### src/rtl/rd_fifo_packer.sv
// rd_fifo_packer
//   Packs eight 16-bit flash read beats into one 128-bit word, prefixes an
//   error code and writes the resulting entry into the read FIFO. One i_start
//   moves exactly one page of ENTRIES_PER_PAGE entries.
//
//   Optional feature macro: RD_FIFO_PACKER_ERR_STATS_EN
//     defined   -> o_err_entry_cnt counts written entries that carried at
//                  least one ECC error (saturating, cleared only by i_rst)
//     undefined -> o_err_entry_cnt is tied to zero
//
// Ports
//   i_clk, i_rst        clock, synchronous active-high reset
//   i_start             start one page transfer (honoured only when idle)
//   o_busy              high whenever the block is not idle
//   o_done              one-cycle pulse after the last entry of the page
//   i_flash_data        16-bit flash read beat
//   i_flash_valid       beat valid
//   i_flash_ecc_err     beat failed ECC (qualified by valid && ready)
//   o_flash_ready       beat can be accepted (high only while filling)
//   o_rd_fifo_data      FIFO entry {err_code, data[127:0]}
//   o_rd_fifo_we        FIFO write strobe
//   i_rd_fifo_full      FIFO full
//   o_err_entry_cnt     count of entries written with a non-zero error count
module rd_fifo_packer #(
  parameter int RD_FIFO_DATA_WIDTH = 136,
  parameter int ERROR_CODE_WIDTH   = 8,
  parameter int ENTRIES_PER_PAGE   = 256
) (
  input  logic                          i_clk,
  input  logic                          i_rst,
  input  logic                          i_start,
  output logic                          o_busy,
  output logic                          o_done,
  input  logic [15:0]                   i_flash_data,
  input  logic                          i_flash_valid,
  input  logic                          i_flash_ecc_err,
  output logic                          o_flash_ready,
  output logic [RD_FIFO_DATA_WIDTH-1:0] o_rd_fifo_data,
  output logic                          o_rd_fifo_we,
  input  logic                          i_rd_fifo_full,
  output logic [15:0]                   o_err_entry_cnt
);

  typedef enum logic [1:0] {
    IDLE = 2'd0,
    FILL = 2'd1,
    PUSH = 2'd2,
    DONE = 2'd3
  } state_t;

  localparam logic [15:0] LAST_ENTRY = 16'(ENTRIES_PER_PAGE - 1);

  state_t                      state;
  state_t                      next_state;
  logic [2:0]                  beat_idx;
  logic [15:0]                 entry_cnt;
  logic [3:0]                  err_count;
  logic                        sticky;
  logic [127:0]                data_reg;
  logic [ERROR_CODE_WIDTH-1:0] err_code;
  logic                        accept;
  logic                        last_entry;

  assign accept     = i_flash_valid && o_flash_ready;
  assign last_entry = (entry_cnt == LAST_ENTRY);

  always_ff @(posedge i_clk) begin
    if (i_rst) begin
      state <= IDLE;
    end else begin
      state <= next_state;
    end
  end

  always_comb begin
    next_state    = state;
    o_busy        = 1'b1;
    o_done        = 1'b0;
    o_flash_ready = 1'b0;
    o_rd_fifo_we  = 1'b0;
    case (state)
      IDLE: begin
        o_busy = 1'b0;
        if (i_start) begin
          next_state = FILL;
        end
      end
      FILL: begin
        o_flash_ready = 1'b1;
        if (i_flash_valid && (beat_idx == 3'd7)) begin
          next_state = PUSH;
        end
      end
      PUSH: begin
        o_rd_fifo_we = !i_rd_fifo_full;
        if (!i_rd_fifo_full) begin
          next_state = last_entry ? DONE : FILL;
        end
      end
      DONE: begin
        o_done     = 1'b1;
        next_state = IDLE;
      end
      default: next_state = IDLE;
    endcase
  end

  // Beat k lands at data[127-16k -: 16]; {~beat_idx, 4'b0} is (7-k)*16, the
  // low bit of that slice, so beat 0 ends up in the most significant lane.
  // The per-entry error count clears whenever FILL is entered (from IDLE or
  // from PUSH); the page-sticky flag clears only on a fresh start.
  always_ff @(posedge i_clk) begin
    if (i_rst) begin
      beat_idx  <= 3'd0;
      entry_cnt <= 16'd0;
      err_count <= 4'd0;
      sticky    <= 1'b0;
      data_reg  <= 128'd0;
    end else begin
      case (state)
        IDLE: begin
          if (i_start) begin
            beat_idx  <= 3'd0;
            entry_cnt <= 16'd0;
            err_count <= 4'd0;
            sticky    <= 1'b0;
          end
        end
        FILL: begin
          if (accept) begin
            data_reg[{~beat_idx, 4'b0000} +: 16] <= i_flash_data;
            beat_idx <= beat_idx + 3'd1;
            if (i_flash_ecc_err) begin
              err_count <= err_count + 4'd1;
              sticky    <= 1'b1;
            end
          end
        end
        PUSH: begin
          if (!i_rd_fifo_full) begin
            if (last_entry) begin
              entry_cnt <= 16'd0;
            end else begin
              entry_cnt <= entry_cnt + 16'd1;
              err_count <= 4'd0;
            end
          end
        end
        default: begin
        end
      endcase
    end
  end

  always_comb begin
    err_code                     = '0;
    err_code[3:0]                = err_count;
    err_code[ERROR_CODE_WIDTH-1] = sticky;
  end

  assign o_rd_fifo_data = {err_code, data_reg};

`ifdef RD_FIFO_PACKER_ERR_STATS_EN
  logic [15:0] err_entry_cnt;

  always_ff @(posedge i_clk) begin
    if (i_rst) begin
      err_entry_cnt <= 16'd0;
    end else if (o_rd_fifo_we && (err_count != 4'd0) && (err_entry_cnt != 16'hFFFF)) begin
      err_entry_cnt <= err_entry_cnt + 16'd1;
    end
  end

  assign o_err_entry_cnt = err_entry_cnt;
`else
  assign o_err_entry_cnt = 16'h0000;
`endif

endmodule

### config.mk
export PLATFORM = asap7
export DESIGN_NAME = rd_fifo_packer
export DESIGN_NICKNAME = d
export VERILOG_FILES = /design/src/rtl/rd_fifo_packer.sv
export SDC_FILE = /design/constraint.sdc
export NUM_CORES = 1
export LEC_CHECK = 0
export BUFFER_PORTS_ARGS = -buffer_cell BUFx2_ASAP7_75t_R
export CORE_ASPECT_RATIO = 2
export CORE_UTILIZATION = 49
export CORNER = BC
export CTS_CLUSTER_DIAMETER = 15
export CTS_CLUSTER_SIZE = 24
export DETAILED_ROUTE_END_ITERATION = 6
export PLACE_DENSITY_LB_ADDON = 0.12
export SYNTH_ARGS = -nofsm -noshare
export SYNTH_HDL_FRONTEND = slang
export SYNTH_SLANG_ARGS = --single-unit
export TNS_END_PERCENT = 1
### constraint.sdc
# times in ps, capacitances in fF
create_clock -name i_clk -period 195 [get_ports i_clk]
set_input_delay 9.75 -clock i_clk [delete_from_list [all_inputs] [get_ports i_clk]]
set_output_delay 9.75 -clock i_clk [all_outputs]
set_load 5 [all_outputs]
==> results.py, run 1 <==
metrics = {
    "final_layout": {
        "largest_reg_flops": 128,
        "antenna_cells": 0,
        "final_util_pct": 62.9,
        "area_growth_pct": 27.0,
        "fin_cells": 1146,
        "drive_above_1_share_pct": 46.2,
        "fin_nets": 1009,
    },
    "sta": {
        "finalCritPeriodShare_pct": 98.3,
        "setup_viol": 0,
        "period_minus_slack_ps": 192,
        "worst_slew_pin_slew_ps": 211,
        "hold_viol": 0,
        "slew_viol_final": 0,
        "max_slew_margin_pct": 34.1,
        "skew_ps": 4.30,
        "rsz0062_at_grt": "yes",
        "fmaxAchievable_mhz": 5210,
        "whs_ps": 3.58,
    },
    "route": {
        "viasPerCell": 6.47,
        "dr_wl_m4_um": 196,
        "wl_m2_um": 731,
        "drt_iter0_drc": 164,
        "wl_m3_mm": 1.34,
        "drt_wl_total_mm": 2.35,
        "drc": 0,
        "routed-via-count": 7410,
        "final_antenna_net_count": 0,
        "drtPass1Iterations": 3,
        "wl_per_cell_um": 2.05,
    },
    "yosys": {
        "ys_ff_latch": 154,
        "avgSynthCellArea_um2": 0.126,
        "async_flop_share_pct": 0,
        "synth_ff_type": "DFFHQNx1",
        "yosysSeqAreaShare_pct": 46.5,
        "synth_area_um2": 96.5,
        "ys_warn_count": 1,
        "synth.distinct_cells": 34,
        "synth_cells": 766,
    },
    "grt": {
        "grtUsageTotal_pct": 11.1,
        "grt_pass1_wl_mm": 3.62,
        "grt_max_degree": 136,
        "top_usage_layer": "M3",
        "grt_overflow_total": 0,
        "use_m3_pct": 26.1,
        "grtUsagem4_pct": 3.56,
        "grt_pass1_vias": 7193,
        "m2_usage_pct": 20.0,
    },
    "power": {
        "p_leak_nw": 82.1,
        "powerDensity_nw_per_um2": 23100,
        "p_total_mw": 2.83,
        "ir_worst_vdd_mv": 9.21,
    },
    "setup_path": {
        "endpoint_kind": "register",
        "rr_endpoint": "err_count[2]$_SDFFE_PP0P_",
        "crit_start": "entry_cnt[2]$_SDFFE_PP0P_",
        "cp_slowest_cell": "OR5x1",
        "arrival_ps": 245,
        "r2r_start": "entry_cnt[2]$_SDFFE_PP0P_",
        "crit_path_cell_trace": "OR5x1 > BUFx3 > NOR2x1 > AND5x1 > OA31x2 > OA21x2",
        "worstPathRequired_ps": 249,
        "start_kind": "register",
        "reg2regPathDepth": 6,
        "regToRegSetupSlack_ps": 3,
        "max_stage_delay_ps": 39,
        "crit_type": "reg2reg",
        "path_max_fanout": 4,
    },
    "flow_run": {
        "max_cap_viol_count": 0,
    },
    "clocking": {
        "htreeDepth": 4,
        "cts.sinks": 154,
        "clk_pin_slew_ps": 12,
        "numCtsBuffers": 17,
        "clockBufferDepth": 2,
        "clock_latency_ps": 62,
        "cts_tree": "done",
        "clockRootBuffer": "BUFx4",
    },
    "floorplan": {
        "die-area_um2": 260,
        "coreArea_um2": 195,
        "start_util_pct": 49.5,
        "floorplan.rows": 73,
        "die_w_um": 11.9,
        "io_pins": 178,
        "die_h_um": 21.8,
    },
    "place": {
        "dp_hpwl_mm": 1.73,
        "portBuffers": 158,
        "dp.cells": 1060,
        "routabilityCongestion": 0.550,
    },
    "status": {
        "status": "complete, no violations",
    },
    "hold_path": {
        "whs_endpoint": "data_reg[99]$_SDFFE_PP0P_",
        "hold_start": "i_flash_data[3]",
        "hold-path-cell-count": 4,
        "hold_path.class": "in2reg",
    },
}
[metrics by stage]
stage / instance area [µm²] / setup WS (ps) / setup TNS [ps]
after global routing: 123 / -2.54 / -2.54
after detailed placement: 112 / -0.474 / -0.474
after global placement: 112 / 0.233 / 0
final: 123 / 3.22 / 0
after floorplan: 97.3 / -5.61 / -342
after CTS: 122 / 0.0920 / 0
[area by class of cell]
type | instances | area, µm²
clock buffers | 31 | 5.89
clock inverters | 1 | 0.0729
well taps | 146 | 4.26
repair buffers | 251 | 20.0
fillers | 1076 | 72.3
multi-input cells | 389 | 39.8
tie cells | 19 | 0.831
inverters | 155 | 6.82
flip-flops and latches | 154 | 44.9
[worst max path at each step]
stage / endpoint / slack [ps] / depth (start not counted)
final: err_count[2]$_SDFFE_PP0P_ / 3 / 6
after global routing: o_rd_fifo_we / -3 / 4
after CTS: o_busy / 0.09 / 4
after detailed placement: err_count[2]$_SDFFE_PP0P_ / -0.5 / 6
after global placement: err_count[2]$_SDFFE_PP0P_ / 0.2 / 6
after floorplan: data_reg[2]$_SDFFE_PP0P_ / -6 / 6
[logic make-up after synthesis]
| kind of cell | after synthesis | synth area share, % |
|---|---|---|
| other | 1 | 0.0453 |
| AND/OR/NAND/NOR | 213 | 19.9 |
| XOR/XNOR | 3 | 0.499 |
| buffers and inverters | 222 | 12.2 |
| AO/OA/AOI/OAI | 173 | 20.8 |
| flip-flops | 154 | 46.5 |
[report_power, final]
group          leakage [nW]  internal, mW  switching [mW]  total, mW
Clock                  5.56         0.828           0.450       1.28
Sequential             25.4          1.23          0.0154       1.24
Combinational          51.2         0.130           0.183      0.313
Total                  82.1          2.18           0.648       2.83
[cell usage in the layout (no fill, tap or decap), types with 4 or more instances in the layout]
cell type and instances:
AO21x1 11, BUFx3 34, NOR2x1 11, BUFx12 6, DFFHQNx1 154, TIELOx1 19, BUFx2 208, BUFx6f 11
INVx1 152, AOI21x1 4, AND5x1 5, OA21x2 10, AND2x2 13, BUFx10 16, AND3x1 10, BUFx4f 4
AND4x1 7, OR3x1 17, OA211x2 135, NAND2x1 133, OAI21x1 4, OR2x2 4
[cell usage after synthesis, types with 5 or more instances]
library cell,count,area share (%)
AND2x2,13,1.2
DFFHQNx1,154,47
AO21x1,11,1.0
AND4x1,7,0.74
OA211x2,135,16
AND5x1,5,0.60
OR3x1,18,1.6
OA21x2,10,1.1
NAND2x1,133,12
NOR2x1,11,1.0
BUFx2,65,4.9
INVx1,154,7.0
AND3x1,10,0.91
[layer usage]
| layer | part of all wire [%] | vias to the layer above |
|---|---|---|
| M1 | - | 2905 |
| M2 | 31 | 3936 |
| M3 | 57 | 449 |
| M4 | 8.3 | 120 |
| M5 | 3.7 | 0 |
| M6 | 0 | 0 |
| M7 | 0 | - |
[repair_timing]
action,4_1_cts,5_1_grt
hold buffers,45,3
resized for setup,3,3
pin swaps,1,1
setup buffers,3,4
setup endpoints to repair,2,3
endpoints found under the hold margin,144,5
[worst max-delay path: cells and delay by family, from the launching register on]
family / cells / cell delay, ps
and+or+nand+nor: 3 / 85
AOI/OAI and AO/OA: 2 / 42
DFF: 1 / 38
buffers and inverters: 1 / 17
(Power assumes the default switching activity.)
==> inputs of run 2 (changes only) <==
--- a/config.mk
+++ b/config.mk
@@ -5,14 +5,14 @@
 export SDC_FILE = /design/constraint.sdc
 export NUM_CORES = 1
 export LEC_CHECK = 0
+export ABC_AREA = 1
 export BUFFER_PORTS_ARGS = -buffer_cell BUFx2_ASAP7_75t_R
 export CORE_ASPECT_RATIO = 2
-export CORE_UTILIZATION = 49
+export CORE_UTILIZATION = 50
 export CORNER = BC
-export CTS_CLUSTER_DIAMETER = 15
 export CTS_CLUSTER_SIZE = 24
 export DETAILED_ROUTE_END_ITERATION = 6
-export PLACE_DENSITY_LB_ADDON = 0.12
+export PLACE_DENSITY = 0.82
 export SYNTH_ARGS = -nofsm -noshare
 export SYNTH_HDL_FRONTEND = slang
 export SYNTH_SLANG_ARGS = --single-unit
==> run 2 against run 1 <==
Compared with the run above:
- count of clock-buffer cells in the layout decreased by 4
- die area rose by 3.9%
- setup slack lost 2.7 ps
- first-iteration DRC count is 49% lower
- combinational power is 32% higher
- total power is 7.1% higher
- sequential power barely moved
- hold slack gained 5.4 ps
- critical endpoint is now data_reg[21]$_SDFFE_PP0P_
- highest routed layer unchanged
==> results.py, run 2 <==
metrics = {
    "sta": {
        "skew_ps": 3.36,
        "tns_ps": 0,
        "finalCritPeriodShare_pct": 99.7,
        "period_minus_slack_ps": 195,
        "max_slew_margin_pct": 74.7,
        "worst_slew_pin_slew_ps": 81.1,
        "rsz0062_at_grt": "yes",
        "fmaxAchievable_mhz": 5140,
        "setup_viol": 0,
        "setup_ws_ps": 0.491,
        "whs_ps": 9.01,
        "hold_viol": 0,
        "slew_viol_final": 0,
    },
    "route": {
        "viasPerCell": 6.15,
        "wl_per_cell_um": 1.91,
        "drt_iter0_drc": 83,
        "drt_wl_total_mm": 2.33,
        "final_antenna_net_count": 0,
        "drc": 0,
        "routed-via-count": 7492,
        "drtPass1Iterations": 3,
    },
    "place": {
        "place_area_um2": 119,
        "dp_hpwl_mm": 1.77,
        "pre_cts_slack_ps": 3.62,
        "portBuffers": 158,
        "routabilityCongestion": 0.551,
    },
    "flow_run": {
        "max_cap_viol_count": 0,
    },
    "clocking": {
        "htreeDepth": 4,
        "clk_pin_slew_ps": 12,
        "clockRootBuffer": "BUFx4",
        "clockBufferDepth": 2,
        "cts_tree": "done",
        "numCtsBuffers": 17,
        "cts.sinks": 154,
        "clock_latency_ps": 62,
    },
    "yosys": {
        "ys_ff_latch": 154,
        "yosys.area_share.simple_pct": 14.9,
        "synth_comb_area_leader": "compound AO/OA/AOI/OAI gates",
        "synth_top_cell_by_area": "DFFHQNx1",
        "synthMostInstantiatedCell": "INVx1",
        "synth_xor_xnor_area_share_pct": 0.156,
        "synth_area_um2": 103,
        "synth_area_leaders": "DFFHQNx1 44%, AOI21x1 13%, OA21x2 11%, INVx1 6.6%, NAND2x1 3.9%",
        "ys_warn_count": 1,
        "avgSynthCellArea_um2": 0.128,
        "synth_cells": 804,
        "synth.distinct_cells": 29,
        "async_flop_share_pct": 0,
        "netlist.area_leader.share_pct": 43.7,
        "yosysSeqAreaShare_pct": 43.7,
        "synth_compound_area_share_pct": 29.1,
        "yosys-top-cells-count": "156 x INVx1, 154 x DFFHQNx1, 115 x AOI21x1, 113 x OA21x2, 46 x NAND2x1",
        "synth-adder-area-share_pct": 0,
        "synth_ff_type": "DFFHQNx1",
    },
    "hold_path": {
        "whs_endpoint": "data_reg[68]$_SDFFE_PP0P_",
        "hold_start": "i_flash_data[4]",
        "hold_path.class": "in2reg",
        "hold-path-cell-count": 5,
    },
    "setup_path": {
        "crit_type": "reg2reg",
        "start_kind": "register",
        "max_stage_delay_ps": 44,
        "path_max_fanout": 24,
        "arrival_ps": 252,
        "rr_endpoint": "data_reg[21]$_SDFFE_PP0P_",
        "endpoint_kind": "register",
        "critPathBufInv": 3,
        "cp_slowest_cell": "DFFHQNx1",
        "worstPathRequired_ps": 253,
        "critPathTopFamily": "simple AND/OR/NAND/NOR gates",
        "r2r_start": "state[1]$_SDFFE_PP0P_",
        "crit_path_cell_trace": "INVx3 > NOR2x2 > NAND2x2 > NOR2x2 > NAND2x2 > BUFx12f > AOI21x1 > OA21x2 > BUFx2",
        "regToRegSetupSlack_ps": 0.5,
        "reg2regPathDepth": 9,
    },
    "power": {
        "power_switching_mw": 0.760,
        "switching_share_pct": 25.0,
        "powerDensity_nw_per_um2": 23100,
        "ir_worst_vdd_mv": 10.2,
        "power_frac_comb_pct": 13.6,
        "seq_power_share_pct": 41.4,
        "cell_internal_pwr_mw": 2.28,
        "clkPwrFrac_pct": 45.0,
        "p_total_mw": 3.04,
        "p_leak_nw": 87.5,
    },
    "final_layout": {
        "layout_common_cells": "236 x BUFx2, 156 x INVx1, 154 x DFFHQNx1, 115 x AOI21x1, 113 x OA21x2",
        "antenna_cells": 0,
        "fin_nets": 1081,
        "drive_above_1_share_pct": 46.6,
        "final.fill_count": 997,
        "fin_area_um2": 131,
        "final_common_cell": "BUFx2",
        "area_growth_pct": 27.6,
        "largest_reg_flops": 128,
    },
    "floorplan": {
        "die-area_um2": 270,
        "floorplan.rows": 74,
        "die_h_um": 22.3,
        "io_pins": 178,
        "coreArea_um2": 202,
        "start_util_pct": 51.0,
        "die_w_um": 12.1,
    },
    "grt": {
        "grt_pass1_vias": 7216,
        "grt_pass1_wl_mm": 3.63,
        "grtUsageTotal_pct": 10.6,
        "grt_max_degree": 36,
        "grt_overflow_total": 0,
    },
    "status": {
        "status": "complete, no violations",
    },
}
[run 2: metal layers]
layer	routed length (µm)	global-route usage, %
M2	720	19.3
M3	1300	24.5
M4	216	3.22
M5	94	3.63
M6	0	0
M7	0	0
[run 2: worst max path at each step]
stage | start | to | cells past startpoint
final | state[1]$_SDFFE_PP0P_ | data_reg[21]$_SDFFE_PP0P_ | 9
after global routing | state[1]$_SDFFE_PP0P_ | data_reg[21]$_SDFFE_PP0P_ | 9
after CTS | state[1]$_SDFFE_PP0P_ | data_reg[98]$_SDFFE_PP0P_ | 9
after detailed placement | state[1]$_SDFFE_PP0P_ | data_reg[57]$_SDFFE_PP0P_ | 8
after global placement | state[1]$_SDFFE_PP0P_ | data_reg[57]$_SDFFE_PP0P_ | 8
after floorplan | state[0]$_SDFFE_PP0P_ | entry_cnt[11]$_SDFFE_PP0P_ | 8
[run 2: what timing repair did]
item,4_1_cts,5_1_grt
setup buffers,1,2
hold endpoints to repair,131,0
resized for setup,0,2
setup endpoints to repair,1,24
hold buffers,78,0
pin swaps,0,2
[run 2: layout make-up]
type / instances / area (µm²) / area share (%)
Timing Repair Buffer: 280 / 22.2 / 17.0
Tap cell: 148 / 4.32 / 3.29
Inverter: 160 / 7.09 / 5.40
Tie cell: 19 / 0.831 / 0.634
Multi-Input combinational cell: 427 / 45.4 / 34.6
Clock inverter: 4 / 0.365 / 0.278
Clock buffer: 27 / 6.01 / 4.58
Sequential cell: 154 / 44.9 / 34.2
[run 2: logic make-up (layout without fill, tap and decap cells)]
kind of cell,Yosys count,in the layout
AOI/OAI and AO/OA,273,273
xor gates and xnor gates,1,1
buffers and inverters,222,471
DFF,154,154
other,1,19
and+or+nand+nor,153,153
[run 2: metrics by stage]
step | cells | utilization [%]
4_1_cts | 1217 | 64.8
6_report | 1219 | 65.0
2_1_floorplan | 822 | -
3_5_place_dp | 1107 | 58.8
5_1_grt | 1219 | 65.0
3_3_place_gp | 1107 | 58.8
[run 2: tightest hold or removal path: stages]
cell	delay (ps)
BUFx2	10
BUFx2	12
BUFx2	12
BUFx2	20
OA21x2	19
[run 2: power by group through the flow]
stage	Clock (mW)	Sequential, mW	Combinational, mW
detailed placement	0	1.30	0.371
global placement	0	1.29	0.369
global route	1.41	1.26	0.427
floorplan	0	1.29	0.278
finish	1.37	1.26	0.412
CTS	1.37	1.26	0.410
==> inputs of run 3 (changes only) <==
--- a/config.mk
+++ b/config.mk
@@ -7,8 +7,10 @@
 export LEC_CHECK = 0
 export ABC_AREA = 1
 export BUFFER_PORTS_ARGS = -buffer_cell BUFx2_ASAP7_75t_R
+export CELL_PAD_IN_SITES_DETAIL_PLACEMENT = 0
+export CELL_PAD_IN_SITES_GLOBAL_PLACEMENT = 1
 export CORE_ASPECT_RATIO = 2
-export CORE_UTILIZATION = 50
+export CORE_UTILIZATION = 39
 export CORNER = BC
 export CTS_CLUSTER_SIZE = 24
 export DETAILED_ROUTE_END_ITERATION = 6
==> run 3 against run 2 <==
Compared with the run above:
- the flow now finishes with violations (negative setup slack)
- fmax shrank 0.84%
- first-iteration DRC count shrank 29%
- critical path type unchanged
- clock power is 19% higher
- critical endpoint is now data_reg[18]$_SDFFE_PP0P_
- count of clock-buffer cells in the layout down 3
- highest routed layer unchanged
- hold slack worse by 5.6 ps
- final area up 0.27%
- wire length grew 4.9%
- non-clock buffer count decreased by 20
==> results.py, run 3 (synthesis gave the netlist of run 2 again) <==
metrics = {
    "grt": {
        "m2_usage_pct": 16.7,
        "grtUsagem4_pct": 3.17,
        "grt_pass1_vias": 7219,
        "grtUsageTotal_pct": 9.05,
        "top_usage_layer": "M3",
        "grt_max_degree": 38,
        "use_m3_pct": 20.7,
        "grt_pass1_wl_mm": 3.73,
        "grt_overflow_total": 0,
    },
    "power": {
        "powerDensity_nw_per_um2": 25100,
        "ir_worst_vdd_mv": 8.03,
        "p_leak_nw": 87.2,
    },
    "setup_path": {
        "worstPathRequired_ps": 249,
        "cp_slowest_cell": "DFFHQNx1",
        "start_kind": "register",
        "max_stage_delay_ps": 43,
        "critPathBufInv": 3,
        "path_max_fanout": 16,
        "arrival_ps": 250,
        "critPathTopFamily": "simple AND/OR/NAND/NOR gates",
        "crit_path_cell_trace": "INVx3 > NOR2x2 > NAND2x2 > NOR2x2 > NAND2x2 > BUFx6f > AOI21x1 > OA21x2 > BUFx2",
        "endpoint_kind": "register",
        "crit_type": "reg2reg",
    },
    "final_layout": {
        "area_growth_pct": 27.9,
        "largest_reg_flops": 128,
        "drive_above_1_share_pct": 45.8,
        "fin_nets": 1061,
        "antenna_cells": 0,
        "fin_area_um2": 132,
        "final_common_cell": "BUFx2",
        "layout_common_cells": "219 x BUFx2, 155 x INVx1, 154 x DFFHQNx1, 115 x AOI21x1, 113 x OA21x2",
        "final_util_pct": 50.7,
    },
    "route": {
        "drc": 0,
        "wl_per_cell_um": 2.01,
        "routed-via-count": 7343,
        "drtPass1Iterations": 2,
        "dr_wl_m4_um": 188,
        "drt_wl_total_mm": 2.45,
        "wl_m3_mm": 1.32,
        "final_antenna_net_count": 0,
        "viasPerCell": 6.02,
        "drt_iter0_drc": 59,
        "wl_m2_um": 855,
    },
    "clocking": {
        "htreeDepth": 4,
        "clk_pin_slew_ps": 11,
        "cts_tree": "done",
        "cts.sinks": 154,
        "numCtsBuffers": 17,
        "clockBufferDepth": 2,
        "clockRootBuffer": "BUFx8",
        "clock_latency_ps": 59,
    },
    "sta": {
        "worst_slew_pin_slew_ps": 114,
        "slew_viol_final": 0,
        "finalCritPeriodShare_pct": 101,
        "tns_ps": -1.16,
        "skew_ps": 5.24,
        "period_minus_slack_ps": 196,
        "setup_viol": 1,
        "max_slew_margin_pct": 64.5,
        "rsz0062_at_grt": "yes",
        "setup_ws_ps": -1.16,
        "fmaxAchievable_mhz": 5100,
        "hold_viol": 0,
    },
    "floorplan": {
        "die_h_um": 25.0,
        "start_util_pct": 39.6,
        "die_w_um": 13.5,
        "floorplan.rows": 84,
        "die-area_um2": 337,
        "io_pins": 178,
        "coreArea_um2": 260,
    },
    "place": {
        "place_area_um2": 119,
        "dp_hpwl_mm": 1.83,
        "routabilityCongestion": 0.551,
        "portBuffers": 158,
    },
    "hold_path": {
        "hold_path.class": "in2reg",
    },
    "flow_run": {
        "max_cap_viol_count": 0,
    },
    "status": {
        "status": "finished, violations left",
        "violations": "negative setup slack",
    },
}
[run 3: worst register-to-register path: cells and delay by family, from the launching register on]
family / cells / stage delay (ps)
AOI/OAI and AO/OA: 2 / 24
DFF: 1 / 43
and+or+nand+nor: 4 / 75
buffers and inverters: 3 / 49
[run 3: area by class of cell]
type / instances / area, µm²
Multi-Input combinational cell: 427 / 45.5
Sequential cell: 154 / 44.9
Tap cell: 168 / 4.90
Timing Repair Buffer: 260 / 20.5
Clock inverter: 8 / 0.816
Clock buffer: 24 / 7.00
Inverter: 160 / 7.10
Tie cell: 19 / 0.831
Fill cell: 1394 / 128
[run 3: worst paths after layout]
check | startpoint | endpoint | slack, ps | cells after the start
worst min register to register | sticky$_SDFFE_PP0P_ | sticky$_SDFFE_PP0P_ | 37 | 1
worst max-delay path | state[1]$_SDFFE_PP0P_ | data_reg[18]$_SDFFE_PP0P_ | -1 | 9
worst min-delay path | i_flash_data[5] | data_reg[117]$_SDFFE_PP0P_ | 3 | 4
worst max register to register | state[1]$_SDFFE_PP0P_ | data_reg[18]$_SDFFE_PP0P_ | -1 | 9
[run 3: through the flow]
| stage | power, mW | cells | setup slack [ps] | hold slack, ps |
|---|---|---|---|---|
| after floorplan | 1.57 | 822 | -10.5 | 15.3 |
| after global placement | 1.66 | 1122 | 6.73 | 29.9 |
| after detailed placement | 1.66 | 1122 | 5.10 | 30.5 |
| after CTS | 3.31 | 1217 | 2.65 | 0.920 |
| after global routing | 3.37 | 1220 | -7.45 | 2.55 |
| final | 3.30 | 1220 | -1.16 | 3.44 |
[run 3: what timing repair did]
item,CTS,global route
pin swaps,0,1
setup buffers,1,3
hold endpoints to repair,132,0
gates resized for setup,1,1
setup endpoints to repair,1,7
hold buffers,62,0
[run 3: power by group]
| part | internal, mW | leakage (nW) | switching (mW) | total [mW] |
|---|---|---|---|---|
| registers | 1.24 | 25.4 | 0.0195 | 1.26 |
| clock network | 1.05 | 7.65 | 0.579 | 1.63 |
| logic | 0.152 | 54.1 | 0.256 | 0.408 |
[run 3: per-layer routing]
layer	up-vias	share of wire (%)
M2	3959	35
M5	0	3.6
M7	-	0
M6	0	0
M4	85	7.7
M1	2972	-
M3	327	54
